The PDK used here is IHP SG13G2 with a modified .lib file: the timing, capacitance and power values were changed, while the .lef, .gds and wire RC files are unchanged. All results below are for the modified .lib, and differ from what the original PDK gives.

File: config.mk
export PLATFORM = ihp-sg13g2
export DESIGN_NAME = crc_calc
export DESIGN_NICKNAME = d
export VERILOG_FILES = /design/src/rtl/crc_calc_pkg.sv /design/src/rtl/crc_calc_calculator.sv /design/src/rtl/crc_calc.sv
export SDC_FILE = /design/constraint.sdc
export NUM_CORES = 1
export LEC_CHECK = 0
export ABC_AREA = 1
export BUFFER_PORTS_ARGS = -buffer_cell sg13g2_buf_4
export CAP_MARGIN = 20
export CELL_PAD_IN_SITES_DETAIL_PLACEMENT = 0
export CELL_PAD_IN_SITES_GLOBAL_PLACEMENT = 1
export CORE_AREA = 20 20 101 104
export CTS_CLUSTER_DIAMETER = 120
export DETAILED_ROUTE_END_ITERATION = 7
export DIE_AREA = 0 0 121 124
export LIB_FILES = /design/modified/sg13g2_stdcell_typ_1p20V_25C.lib
export MAX_ROUTING_LAYER = Metal4
export PLACE_DENSITY_LB_ADDON = 0.1
export SLEW_MARGIN = 10
export SYNTH_ARGS = -nofsm -noshare
export SYNTH_HDL_FRONTEND = slang
export SYNTH_HIERARCHICAL = 1
export SYNTH_SLANG_ARGS = --single-unit
File: constraint.sdc
create_clock -name clk -period 1.4 [get_ports clk]
set_input_delay 0 -clock clk [delete_from_list [all_inputs] [get_ports clk]]
set_output_delay 0 -clock clk [all_outputs]
set_load 0.05 [all_outputs]
File: src/rtl/crc_calc_pkg.sv
// Shared CRC helpers: single-bit MSB-first CRC step and a word-wide unrolled update.
// Widths are carried as arguments so one pair of functions serves every instance.
package crc_calc_pkg;

    localparam int CRC_MAX_W = 64;
    localparam int DAT_MAX_W = 64;

    function automatic logic [CRC_MAX_W-1:0] crc_step(
        input logic [CRC_MAX_W-1:0] c,
        input logic                 d,
        input logic [CRC_MAX_W-1:0] poly,
        input int                   crc_w
    );
        logic [CRC_MAX_W-1:0] mask;
        logic [CRC_MAX_W-1:0] nxt;
        logic                 fb;
        // Full-width shift wraps to zero, so the mask becomes all ones when crc_w == CRC_MAX_W.
        mask = (CRC_MAX_W'(1) << crc_w) - CRC_MAX_W'(1);
        fb   = (|(c & (CRC_MAX_W'(1) << (crc_w - 1)))) ^ d;
        nxt  = (c << 1) & mask;
        if (fb) begin
            nxt = nxt ^ (poly & mask);
        end
        return nxt;
    endfunction

    function automatic logic [CRC_MAX_W-1:0] crc_word(
        input logic [CRC_MAX_W-1:0] c,
        input logic [DAT_MAX_W-1:0] d,
        input logic [CRC_MAX_W-1:0] poly,
        input int                   crc_w,
        input int                   dat_w
    );
        logic [CRC_MAX_W-1:0] acc;
        acc = c;
        for (int k = DAT_MAX_W - 1; k >= 0; k--) begin
            if (k < dat_w) begin
                acc = crc_step(acc, |(d & (DAT_MAX_W'(1) << k)), poly, crc_w);
            end
        end
        return acc;
    endfunction

endpackage

File: src/rtl/crc_calc_calculator.sv
// Combinational next-CRC: o_crc = F(i_crc, i_dat), data consumed MSB first.
module crc_calculator
    import crc_calc_pkg::*;
#(
    parameter int                  DATAWIDTH  = 8,
    parameter int                  CRCWIDTH   = 16,
    parameter logic [CRCWIDTH-1:0] POLYNOMIAL = 16'h8005
) (
    input  logic [DATAWIDTH-1:0] i_dat,
    input  logic [CRCWIDTH-1:0]  i_crc,
    output logic [CRCWIDTH-1:0]  o_crc
);

    assign o_crc = CRCWIDTH'(crc_word(CRC_MAX_W'(i_crc), DAT_MAX_W'(i_dat),
                                      CRC_MAX_W'(POLYNOMIAL), CRCWIDTH, DATAWIDTH));

endmodule

File: src/rtl/crc_calc.sv
// CRC engine top: combinational next-CRC path plus a clocked accumulator on the same function.
module crc_calc
    import crc_calc_pkg::*;
#(
    parameter int                  DATAWIDTH  = 8,
    parameter int                  CRCWIDTH   = 16,
    parameter logic [CRCWIDTH-1:0] POLYNOMIAL = 16'h8005,
    parameter logic [CRCWIDTH-1:0] INIT       = 16'h0000
) (
    input  logic                 clk,
    input  logic                 reset,
    input  logic [DATAWIDTH-1:0] i_dat,
    input  logic [CRCWIDTH-1:0]  i_crc,
    output logic [CRCWIDTH-1:0]  o_crc,
    input  logic                 i_clkena,
    input  logic                 i_clear,
    output logic [CRCWIDTH-1:0]  o_acc
);

    logic [CRCWIDTH-1:0] acc_q;
    logic [CRCWIDTH-1:0] acc_d;
    logic [CRCWIDTH-1:0] acc_next;

    crc_calculator #(
        .DATAWIDTH (DATAWIDTH),
        .CRCWIDTH  (CRCWIDTH),
        .POLYNOMIAL(POLYNOMIAL)
    ) u_comb (
        .i_dat(i_dat),
        .i_crc(i_crc),
        .o_crc(o_crc)
    );

    crc_calculator #(
        .DATAWIDTH (DATAWIDTH),
        .CRCWIDTH  (CRCWIDTH),
        .POLYNOMIAL(POLYNOMIAL)
    ) u_acc (
        .i_dat(i_dat),
        .i_crc(acc_q),
        .o_crc(acc_next)
    );

    // Clear outranks enable: a word presented alongside a clear is dropped.
    always_comb begin
        acc_d = acc_q;
        if (i_clear) begin
            acc_d = INIT;
        end else if (i_clkena) begin
            acc_d = acc_next;
        end
    end

    always_ff @(posedge clk or posedge reset) begin
        if (reset) begin
            acc_q <= INIT;
        end else begin
            acc_q <= acc_d;
        end
    end

    assign o_acc = acc_q;

endmodule

File: ihp-sg13g2_excerpts/config.mk
# From ihp-sg13g2/config.mk (excerpt)
# The design's config.mk overrides what is set with ?=.
export DONT_USE_CELLS += \
sg13g2_lgcp_1 \
sg13g2_sighold \
sg13g2_slgcp_1 \
sg13g2_dfrbp_2
export MIN_ROUTING_LAYER    ?= Metal2
export MAX_ROUTING_LAYER    ?= Metal5
File: ihp-sg13g2_excerpts/tech.lef
# From ihp-sg13g2/lef/sg13g2_tech.lef (excerpt)
LAYER Metal1
  TYPE ROUTING ;
  DIRECTION HORIZONTAL ;
  PITCH 0.42 ;
  WIDTH 0.16 ;
END Metal1
LAYER Metal2
  TYPE ROUTING ;
  DIRECTION VERTICAL ;
  PITCH 0.48 ;
  WIDTH 0.20 ;
END Metal2
LAYER Metal3
  TYPE ROUTING ;
  DIRECTION HORIZONTAL ;
  PITCH 0.42 ;
  WIDTH 0.20 ;
END Metal3
LAYER Metal4
  TYPE ROUTING ;
  DIRECTION VERTICAL ;
  PITCH 0.48 ;
  WIDTH 0.20 ;
END Metal4
LAYER Metal5
  TYPE ROUTING ;
  DIRECTION HORIZONTAL ;
  PITCH 0.42 ;
  WIDTH 0.20 ;
END Metal5
# From ihp-sg13g2/lef/sg13g2_stdcell.lef (excerpt)
SITE CoreSite
  CLASS CORE ;
  SIZE 0.48 BY 3.78 ;
END CoreSite
File: ihp-sg13g2_excerpts/setRC.tcl
# From ihp-sg13g2/setRC.tcl (excerpt)
# Resistance in kohm and capacitance in pF, per um of wire. Final timing uses extracted values instead.
set_layer_rc -layer Metal2 -resistance 2.53519E-03 -capacitance 1.69121E-04
set_layer_rc -layer Metal3 -resistance 1.54329E-03 -capacitance 1.82832E-04
set_layer_rc -layer Metal4 -resistance 6.31424E-04 -capacitance 1.66454E-04
set_layer_rc -layer Metal5 -resistance 6.84051E-04 -capacitance 8.57431E-05
set_wire_rc -signal -resistance 2.07259E-03 -capacitance 1.73072E-04
set_wire_rc -clock -resistance 2.48603E-03 -capacitance 1.44812E-04
File: ihp-sg13g2_excerpts/modified/cells.lib
/* modified .lib (not the original values) */
/* Excerpt of the modified library that the flow read. It holds, for a selection of cell families,
   the type with the most instances after synthesis. It also covers part of the worst setup path
   after synthesis. Delay tables are given for some arcs of that path, cut to the rows and columns
   near its slews and loads. Where several tables fit an arc's edges, the slowest sets its delay;
   tables that set no delay on this path are left out. Further tables are examples, with their first
   few index points only. Everything else is left out. */
/* /design/modified/sg13g2_stdcell_typ_1p20V_25C.lib (modified) */
library (sg13g2_stdcell_typ_1p20V_25C) {
  delay_model : table_lookup;
  capacitive_load_unit (1,pf);
  leakage_power_unit : "1pW";
  time_unit : "1ns";
  voltage_unit : "1V";
  nom_voltage : 1.2;
  power_lut_template (POWER_7x7ds1) {
    variable_1 : input_transition_time;
    variable_2 : total_output_net_capacitance;
  }
  lu_table_template (TIMING_DELAY_7x7ds1) {
    variable_1 : input_net_transition;
    variable_2 : total_output_net_capacitance;
  }
  power_lut_template (passive_POWER_7x1ds1) {
    variable_1 : input_transition_time;
  }
  cell (sg13g2_a21oi_1) {
    area : 9.072;
    cell_leakage_power : 68.6862;
    pin (Y) {
      direction : "output";
      function : "!((A1*A2)+B1)";
      timing () {
        related_pin : "A1";
        timing_sense : negative_unate;
        timing_type : combinational;
        cell_rise (TIMING_DELAY_7x7ds1) {
          index_1 ("0.0186, 0.0966");
          index_2 ("0.001, 0.0234, 0.039");
          values ( \
            "0.0408119, 0.155472, 0.2338", \
            "0.0632036, 0.183711, 0.262409" \
          );
        }
      }
    }
    pin (A1) {
      direction : "input";
      capacitance : 0.00268239;
    }
    pin (A2) {
      direction : "input";
      capacitance : 0.00271405;
    }
    pin (B1) {
      direction : "input";
      capacitance : 0.00256168;
    }
  }
  cell (sg13g2_buf_1) {
    area : 7.2576;
    cell_leakage_power : 69.4997;
    pin (X) {
      direction : "output";
      function : "A";
      timing () {
        related_pin : "A";
        timing_sense : positive_unate;
        timing_type : combinational;
        cell_rise (TIMING_DELAY_7x7ds1) {
          index_1 ("0.0186, 0.0966");
          index_2 ("0.001, 0.0234, 0.039");
          values ( \
            "0.0482099, 0.111856, 0.154124", \
            "0.0804851, 0.144751, 0.187089" \
          );
        }
      }
    }
    pin (A) {
      direction : "input";
      capacitance : 0.00233129;
    }
  }
  cell (sg13g2_dfrbpq_1) {
    area : 48.9888;
    cell_leakage_power : 444.149;
    pin (Q) {
      direction : "output";
      function : "IQ";
      timing () {
        related_pin : "CLK";
        timing_sense : non_unate;
        timing_type : rising_edge;
        cell_rise (TIMING_DELAY_7x7ds1) {
          index_1 ("0.0186, 0.0966, 0.174");
          index_2 ("0.001, 0.0234, 0.039");
          values ( \
            "0.129739, 0.183891, 0.219844", \
            "0.160923, 0.215553, 0.251601", \
            "0.182228, 0.236757, 0.272797" \
          );
        }
      }
    }
    pin (CLK) {
      direction : "input";
      capacitance : 0.00293586;
      internal_power () {
        rise_power (passive_POWER_7x1ds1) {
          index_1 ("0.0186, 0.0966, 0.174");
          values ( \
            "0.00662808, 0.0063963, 0.00641214" \
          );
        }
      }
    }
    pin (D) {
      direction : "input";
      capacitance : 0.0015048;
    }
    pin (RESET_B) {
      direction : "input";
      capacitance : 0.00539186;
    }
    ff (IQ,IQN) {
      clear : "RESET_B'";
      clocked_on : "CLK";
      next_state : "D";
    }
  }
  cell (sg13g2_inv_1) {
    area : 5.4432;
    cell_leakage_power : 39.062;
    pin (Y) {
      direction : "output";
      function : "!(A)";
      timing () {
        related_pin : "A";
        timing_sense : negative_unate;
        timing_type : combinational;
        cell_rise (TIMING_DELAY_7x7ds1) {
          index_1 ("0.0186, 0.0966");
          index_2 ("0.001, 0.0234");
          values ( \
            "0.0215929, 0.0891417", \
            "0.0418251, 0.133748" \
          );
        }
      }
    }
    pin (A) {
      direction : "input";
      capacitance : 0.00226529;
    }
  }
  cell (sg13g2_nand2_1) {
    area : 7.2576;
    cell_leakage_power : 41.4353;
    pin (Y) {
      direction : "output";
      function : "!(A*B)";
      timing () {
        related_pin : "A";
        timing_sense : negative_unate;
        timing_type : combinational;
        cell_rise (TIMING_DELAY_7x7ds1) {
          index_1 ("0.0186, 0.0966");
          index_2 ("0.001, 0.0234");
          values ( \
            "0.022718, 0.0868603", \
            "0.0437056, 0.129513" \
          );
        }
      }
      internal_power () {
        related_pin : "B";
        rise_power (POWER_7x7ds1) {
          index_1 ("0.0186, 0.0966");
          index_2 ("0.001, 0.0234, 0.039");
          values ( \
            "0.00187979, 0.00202197, 0.00199818", \
            "0.00173278, 0.00189078, 0.00189579" \
          );
        }
      }
    }
    pin (A) {
      direction : "input";
      capacitance : 0.00274163;
    }
    pin (B) {
      direction : "input";
      capacitance : 0.00282921;
    }
  }
  cell (sg13g2_nand2_2) {
    area : 10.8864;
    pin (Y) {
      direction : "output";
      function : "!(A*B)";
      timing () {
        related_pin : "A";
        timing_sense : negative_unate;
        timing_type : combinational;
        cell_rise (TIMING_DELAY_7x7ds1) {
          index_1 ("0.0186, 0.0966");
          index_2 ("0.001, 0.0468, 0.078");
          values ( \
            "0.0204448, 0.0866931, 0.130066", \
            "0.0389719, 0.129352, 0.17423" \
          );
        }
      }
    }
    pin (A) {
      direction : "input";
      capacitance : 0.00531204;
    }
    pin (B) {
      direction : "input";
      capacitance : 0.00542747;
    }
  }
  cell (sg13g2_nor2_2) {
    area : 10.8864;
    cell_leakage_power : 81.2719;
    pin (Y) {
      direction : "output";
      function : "!(A+B)";
      timing () {
        related_pin : "A";
        timing_sense : negative_unate;
        timing_type : combinational;
        cell_rise (TIMING_DELAY_7x7ds1) {
          index_1 ("0.0186, 0.0966, 0.174");
          index_2 ("0.001, 0.0234, 0.039");
          values ( \
            "0.0433341, 0.116823, 0.166716", \
            "0.0690009, 0.150588, 0.201356", \
            "0.0820494, 0.176803, 0.230533" \
          );
        }
      }
    }
    pin (A) {
      direction : "input";
      capacitance : 0.00562922;
    }
    pin (B) {
      direction : "input";
      capacitance : 0.00543619;
    }
  }
  cell (sg13g2_xnor2_1) {
    area : 14.5152;
    cell_leakage_power : 124.651;
    pin (Y) {
      direction : "output";
      function : "!(A^B)";
      timing () {
        related_pin : "A";
        timing_sense : non_unate;
        timing_type : combinational;
        cell_rise (TIMING_DELAY_7x7ds1) {
          index_1 ("0.0186, 0.0966");
          index_2 ("0.001, 0.0234, 0.039");
          values ( \
            "0.0538521, 0.184551, 0.273584", \
            "0.0811184, 0.216397, 0.30579" \
          );
        }
      }
      internal_power () {
        related_pin : "B";
        rise_power (POWER_7x7ds1) {
          index_1 ("0.0186, 0.0966, 0.174");
          index_2 ("0.001, 0.0234");
          values ( \
            "0.00421597, 0.00419845", \
            "0.00403726, 0.00412081", \
            "0.00404022, 0.0041282" \
          );
        }
      }
    }
    pin (A) {
      direction : "input";
      capacitance : 0.00550935;
    }
    pin (B) {
      direction : "input";
      capacitance : 0.00498654;
    }
  }
  cell (sg13g2_xor2_1) {
    area : 14.5152;
    pin (X) {
      direction : "output";
      function : "(A^B)";
      timing () {
        related_pin : "A";
        timing_sense : positive_unate;
        timing_type : combinational;
        when : "!B";
        cell_rise (TIMING_DELAY_7x7ds1) {
          index_1 ("0.0186, 0.0966, 0.174, 0.3294");
          index_2 ("0.0234, 0.039, 0.0648");
          values ( \
            "0.203584, 0.29313, 0.440595", \
            "0.239411, 0.329179, 0.476792", \
            "0.263446, 0.353038, 0.500809", \
            "0.29908, 0.388441, 0.536031" \
          );
        }
      }
    }
    pin (A) {
      direction : "input";
      capacitance : 0.00563036;
    }
    pin (B) {
      direction : "input";
      capacitance : 0.0050329;
    }
  }
}
(results with the modified .lib)
* Cells and area after synthesis, for the excerpt's cell types
Cells by type:
- nand2_1 | number 46, area 333.8 um2
- xnor2_1 | number 30, area 435.5 um2
- dfrbpq_1 | number 16, area 783.8 um2
- xor2_1 | number 12, area 174.2 um2
- nand2_2 | number 10, area 108.9 um2
- buf_1 | number 10, area 72.6 um2
- a21oi_1 | number 8, area 72.6 um2
- inv_1 | number 7, area 38.1 um2
- nor2_2 | number 1, area 10.9 um2
- types not in the excerpt (4) | number 23, area 292.1 um2
- total | number 163, area 2322.4 um2

* Slew, load and delay along the worst setup path after synthesis
No wires, ideal clock.
Launch: path type input -> output, input arrival 0.0000 ns
Arcs:
- xnor2_1 | timing arc A->Y, edge in and out fall->rise, input slew 0.0000 ns, fanout 3, load capacitance 0.0168 pF, cell delay 0.1387 ns
- xor2_1 | timing arc A->X, edge in and out rise->rise, input slew 0.1640 ns, fanout 2, load capacitance 0.0554 pF, cell delay 0.4439 ns
- nand2_2 | timing arc A->Y, edge in and out rise->fall, input slew 0.4748 ns, fanout 2, load capacitance 0.0054 pF, cell delay 0.1077 ns
- nand2_1 | timing arc A->Y, edge in and out fall->rise, input slew 0.0890 ns, fanout 1, load capacitance 0.0054 pF, cell delay 0.0581 ns
- nand2_2 | timing arc A->Y, edge in and out rise->fall, input slew 0.0460 ns, fanout 3, load capacitance 0.0106 pF, cell delay 0.0578 ns
- nand2_2 | timing arc A->Y, edge in and out fall->rise, input slew 0.0692 ns, fanout 3, load capacitance 0.0159 pF, cell delay 0.0591 ns
- xor2_1 | timing arc B->X, edge in and out rise->rise, input slew 0.0624 ns, fanout 1, load capacitance 0.0500 pF, cell delay 0.3710 ns
End of the path: arrival time 1.2362 ns, data required time 1.4000 ns, setup slack 0.1638 ns

(results with the modified .lib)
==> metrics <==
run status=complete, no violations; Total Nets Final=240; I/O pins=60; number of cells in the design after placement=204; largest cells by area after synthesis=sg13g2_dfrbpq_1, sg13g2_xnor2_1, sg13g2_nand2_1; flip-flop and latch area=783.8 um2; effective utilization at floorplan=0.3628; total power density per cell area=497.2 nW/um2; detailed-route DRC error count=0; count of input and output buffers=49; cell family with the largest share of critical-path delay=simple AND/OR/NAND/NOR gates; sw frac=0.4403; Worst Setup SP=o_acc[13]; critical path start-end classification=flip-flop to flip-flop; distinct cell type count of the synthesized netlist=13; final critical-path required period=between 1000 and 1500 ps; worst-skew pair later-pin latency=roughly 180 ps; depth of the most critical reg-to-reg path=10; maximum vdd ir drop=between 0.006 and 0.007 V; Hold/Removal Path Class=primary input to output port; number of global-route vias before repair=between 1k and 1.5k; fraction of the cycle the final worst path needs=0.8568; unrepaired setup endpoints after global routing=no; largest buffer count on any clock path=2; Synth Warn #=5; clock tree from TritonCTS=built; Metal3 track utilization from global routing=0.07659; number of antenna violations at the first check in global routing=0; Compound-Gate Fraction of Synth Area=0.03125; number of max-capacitance violations reported=0; number of flip-flops in the largest register=16; fraction of power consumed by combinational cells=0.534; WL/cell=25.23 um; CP Launch Type=flip-flop; number of antenna-violating nets in the routed design=0; capturing instance or port of the critical path=o_acc[15]; required time of the critical path=1480 ps; Overflow after GRT=0; Clk pin slew, worst setup/hold paths=40 ps; Die X=~120 um; relative slew slack=0.9020; final sum of negative setup slack=0 ps; pin count of the biggest net entering global routing=9; Metal2 GRT Util=0.1267; average via count per standard cell=around 5.4; number of max-fanout violations in the final report=0; Slowest-stage cell, CP=sg13g2_xor2_1; final cell count without fillers=210; multi-input combinational cell area=~1300 um2; count of fill cells added during filler insertion=between 400 and 500; number of antenna cells inserted=0; count of state elements after synthesis=16; number of setup violations in the final report=0; worst clock skew=1.956 ps; # rows=21; detailed-route via count=1140; global-route wire length before repair=roughly 8100 um; Final Hold Viols=0; final count of pins violating max slew=0; fraction of post-synthesis cell area in the top cell type by area=0.3375; post-synthesis sequential area ratio=0.3375; endpoint type of the worst setup path=flip-flop; register-to-register path setup slack=about 200 ps; CP max stage delay=around 200 ps; reg-to-reg endpoint=o_acc[15]; portion of netlist area occupied by mux cells=0; CTS Root Buffer Type=sg13g2_buf_4; nets in the synthesized netlist=between 150 and 200; Clock H-tree levels=2; Tap Count=0; number of gates on the worst path with buffers counted=10; core footprint=6401 um2; area growth from synthesis to layout=27.97%; worst flop-to-flop path startpoint=o_acc[13]; Pre-Repair DR Iteration Count=4; cell-by-cell trace of the critical path=xnor2_1, xor2_1, nand2_2, nand3_1, nand2_2, nand2_2, nand3_1, nand2_1, nand3_1, nand2_1; cell taking the most area after synthesis=sg13g2_dfrbpq_1; Metal4 track demand over resource in global routing=0; post-detailed-placement half-perimeter wirelength=approximately 4600 um; maximum frequency from static timing analysis=roughly 830 MHz; leakage power total=~0.12 uW; WL final=around 5300 um; overall power after layout=1478 uW; post-synthesis instance area=~2300 um2; sequential power share=0.309; flip-flop cell with the highest count after synthesis=sg13g2_dfrbpq_1; fraction of final layout cells sized beyond drive strength 1=0.3190; share of power burned in the clock network=0.158; quantity of gates resized following cts=0; slew at the pin closest to its max-slew limit=roughly 250 ps; total die area=15000 um2; number of DRC violations after detailed-routing iteration 0=43; simple-gate share of the synthesized area=0.2656; internal cell power=approximately 830 uW; placer congestion estimate=slightly below 0.6; layer with the highest usage after global routing=Metal2; average cell area after synthesis=roughly 14 um2; total clock buffers created by CTS=5; combinational family with the most area after synthesis=simple AND/OR/NAND/NOR gates; top cells by instance count after synthesis=sg13g2_nand2_1, sg13g2_xnor2_1, sg13g2_nand3_1, sg13g2_dfrbpq_1, sg13g2_xor2_1; XOR/XNOR Fraction of Synth Area=0.2625; number of instances in the synthesized netlist=163; most numerous cell in the Yosys netlist=sg13g2_nand2_1; global routing usage summed across all routing layers=0.06847; WP buf/inv=0; net load switching power=~650 uW; vertical die dimension=124 um; arrival time of data at the critical path endpoint=1280 ps; maximum fanout along the worst path=3; Sink Count=16
==> power by group through the flow <==
stage	combinational, uW	clock (uW)	sequential [uW]
after floorplan	447	0	549
after global placement	787	0	458
after detailed placement	795	0	461
after CTS	801	242	456
after global routing	851	263	461
final	789	233	456
==> cells by family after synthesis <==
logic type / after synthesis
AOI/OAI and AO/OA: 8
buffers and inverters: 22
and+or+nand+nor: 75
xor gates and xnor gates: 42
DFF: 16
==> layout by cell type, fill, tap and decap left out <==
cell type             instances
sg13g2_nand2_2               10
sg13g2_buf_1                  5
sg13g2_nand3_1               18
sg13g2_a21oi_1                8
sg13g2_xnor2_1               30
sg13g2_dlygate4sd3_1          1
sg13g2_nor2_2                 1
sg13g2_xor2_1                12
sg13g2_inv_1                  7
sg13g2_nand2_1               46
sg13g2_buf_4                 54
sg13g2_dfrbpq_1              16
sg13g2_inv_2                  2
==> area by class of cell <==
| cell class | instances | area share |
|---|---|---|
| Clock buffer | 5 | 0.02442 |
| Inverter | 9 | 0.01770 |
| Multi-Input combinational cell | 125 | 0.4371 |
| Sequential cell | 16 | 0.2637 |
| Timing Repair Buffer | 55 | 0.2570 |
==> metal layers <==
metal	vias up	wire length, um
Metal3	9	2315
Metal2	520	2923
Metal4	0	60
Metal1	611	-
Metal5	-	0
==> repair_timing <==
action / 4_1_cts / 5_1_grt
setup buffers: 0 / 0
endpoints found under the setup margin: 0 / 0
hold buffers: 1 / 0
hold endpoints to repair: 2 / 0
==> worst min path at each step <==
stage               cells past startpoint  startpoint         to
floorplan                               2     i_clear  o_acc[10]
global placement                        0    i_crc[3]  o_crc[11]
detailed placement                      0    i_crc[3]  o_crc[11]
CTS                                     0    i_crc[3]  o_crc[11]
global route                            0    i_crc[3]  o_crc[11]
finish                                  0    i_crc[5]  o_crc[13]
==> per-stage QoR <==
step | util | hold WS [ps] | instance area [um2] | setup slack, ps
2_1_floorplan | - | 101.5 | 2322 | 163.8
3_3_place_gp | 0.4504 | 0.2601 | 2883 | 257.8
3_5_place_dp | 0.4504 | 0.2601 | 2883 | 199.1
4_1_cts | 0.4643 | 0.2601 | 2972 | 177.1
5_1_grt | 0.4643 | 0.5806 | 2972 | 71.41
6_report | 0.4643 | 0.06880 | 2972 | 200.5
Power figures use the tool's default switching activity.
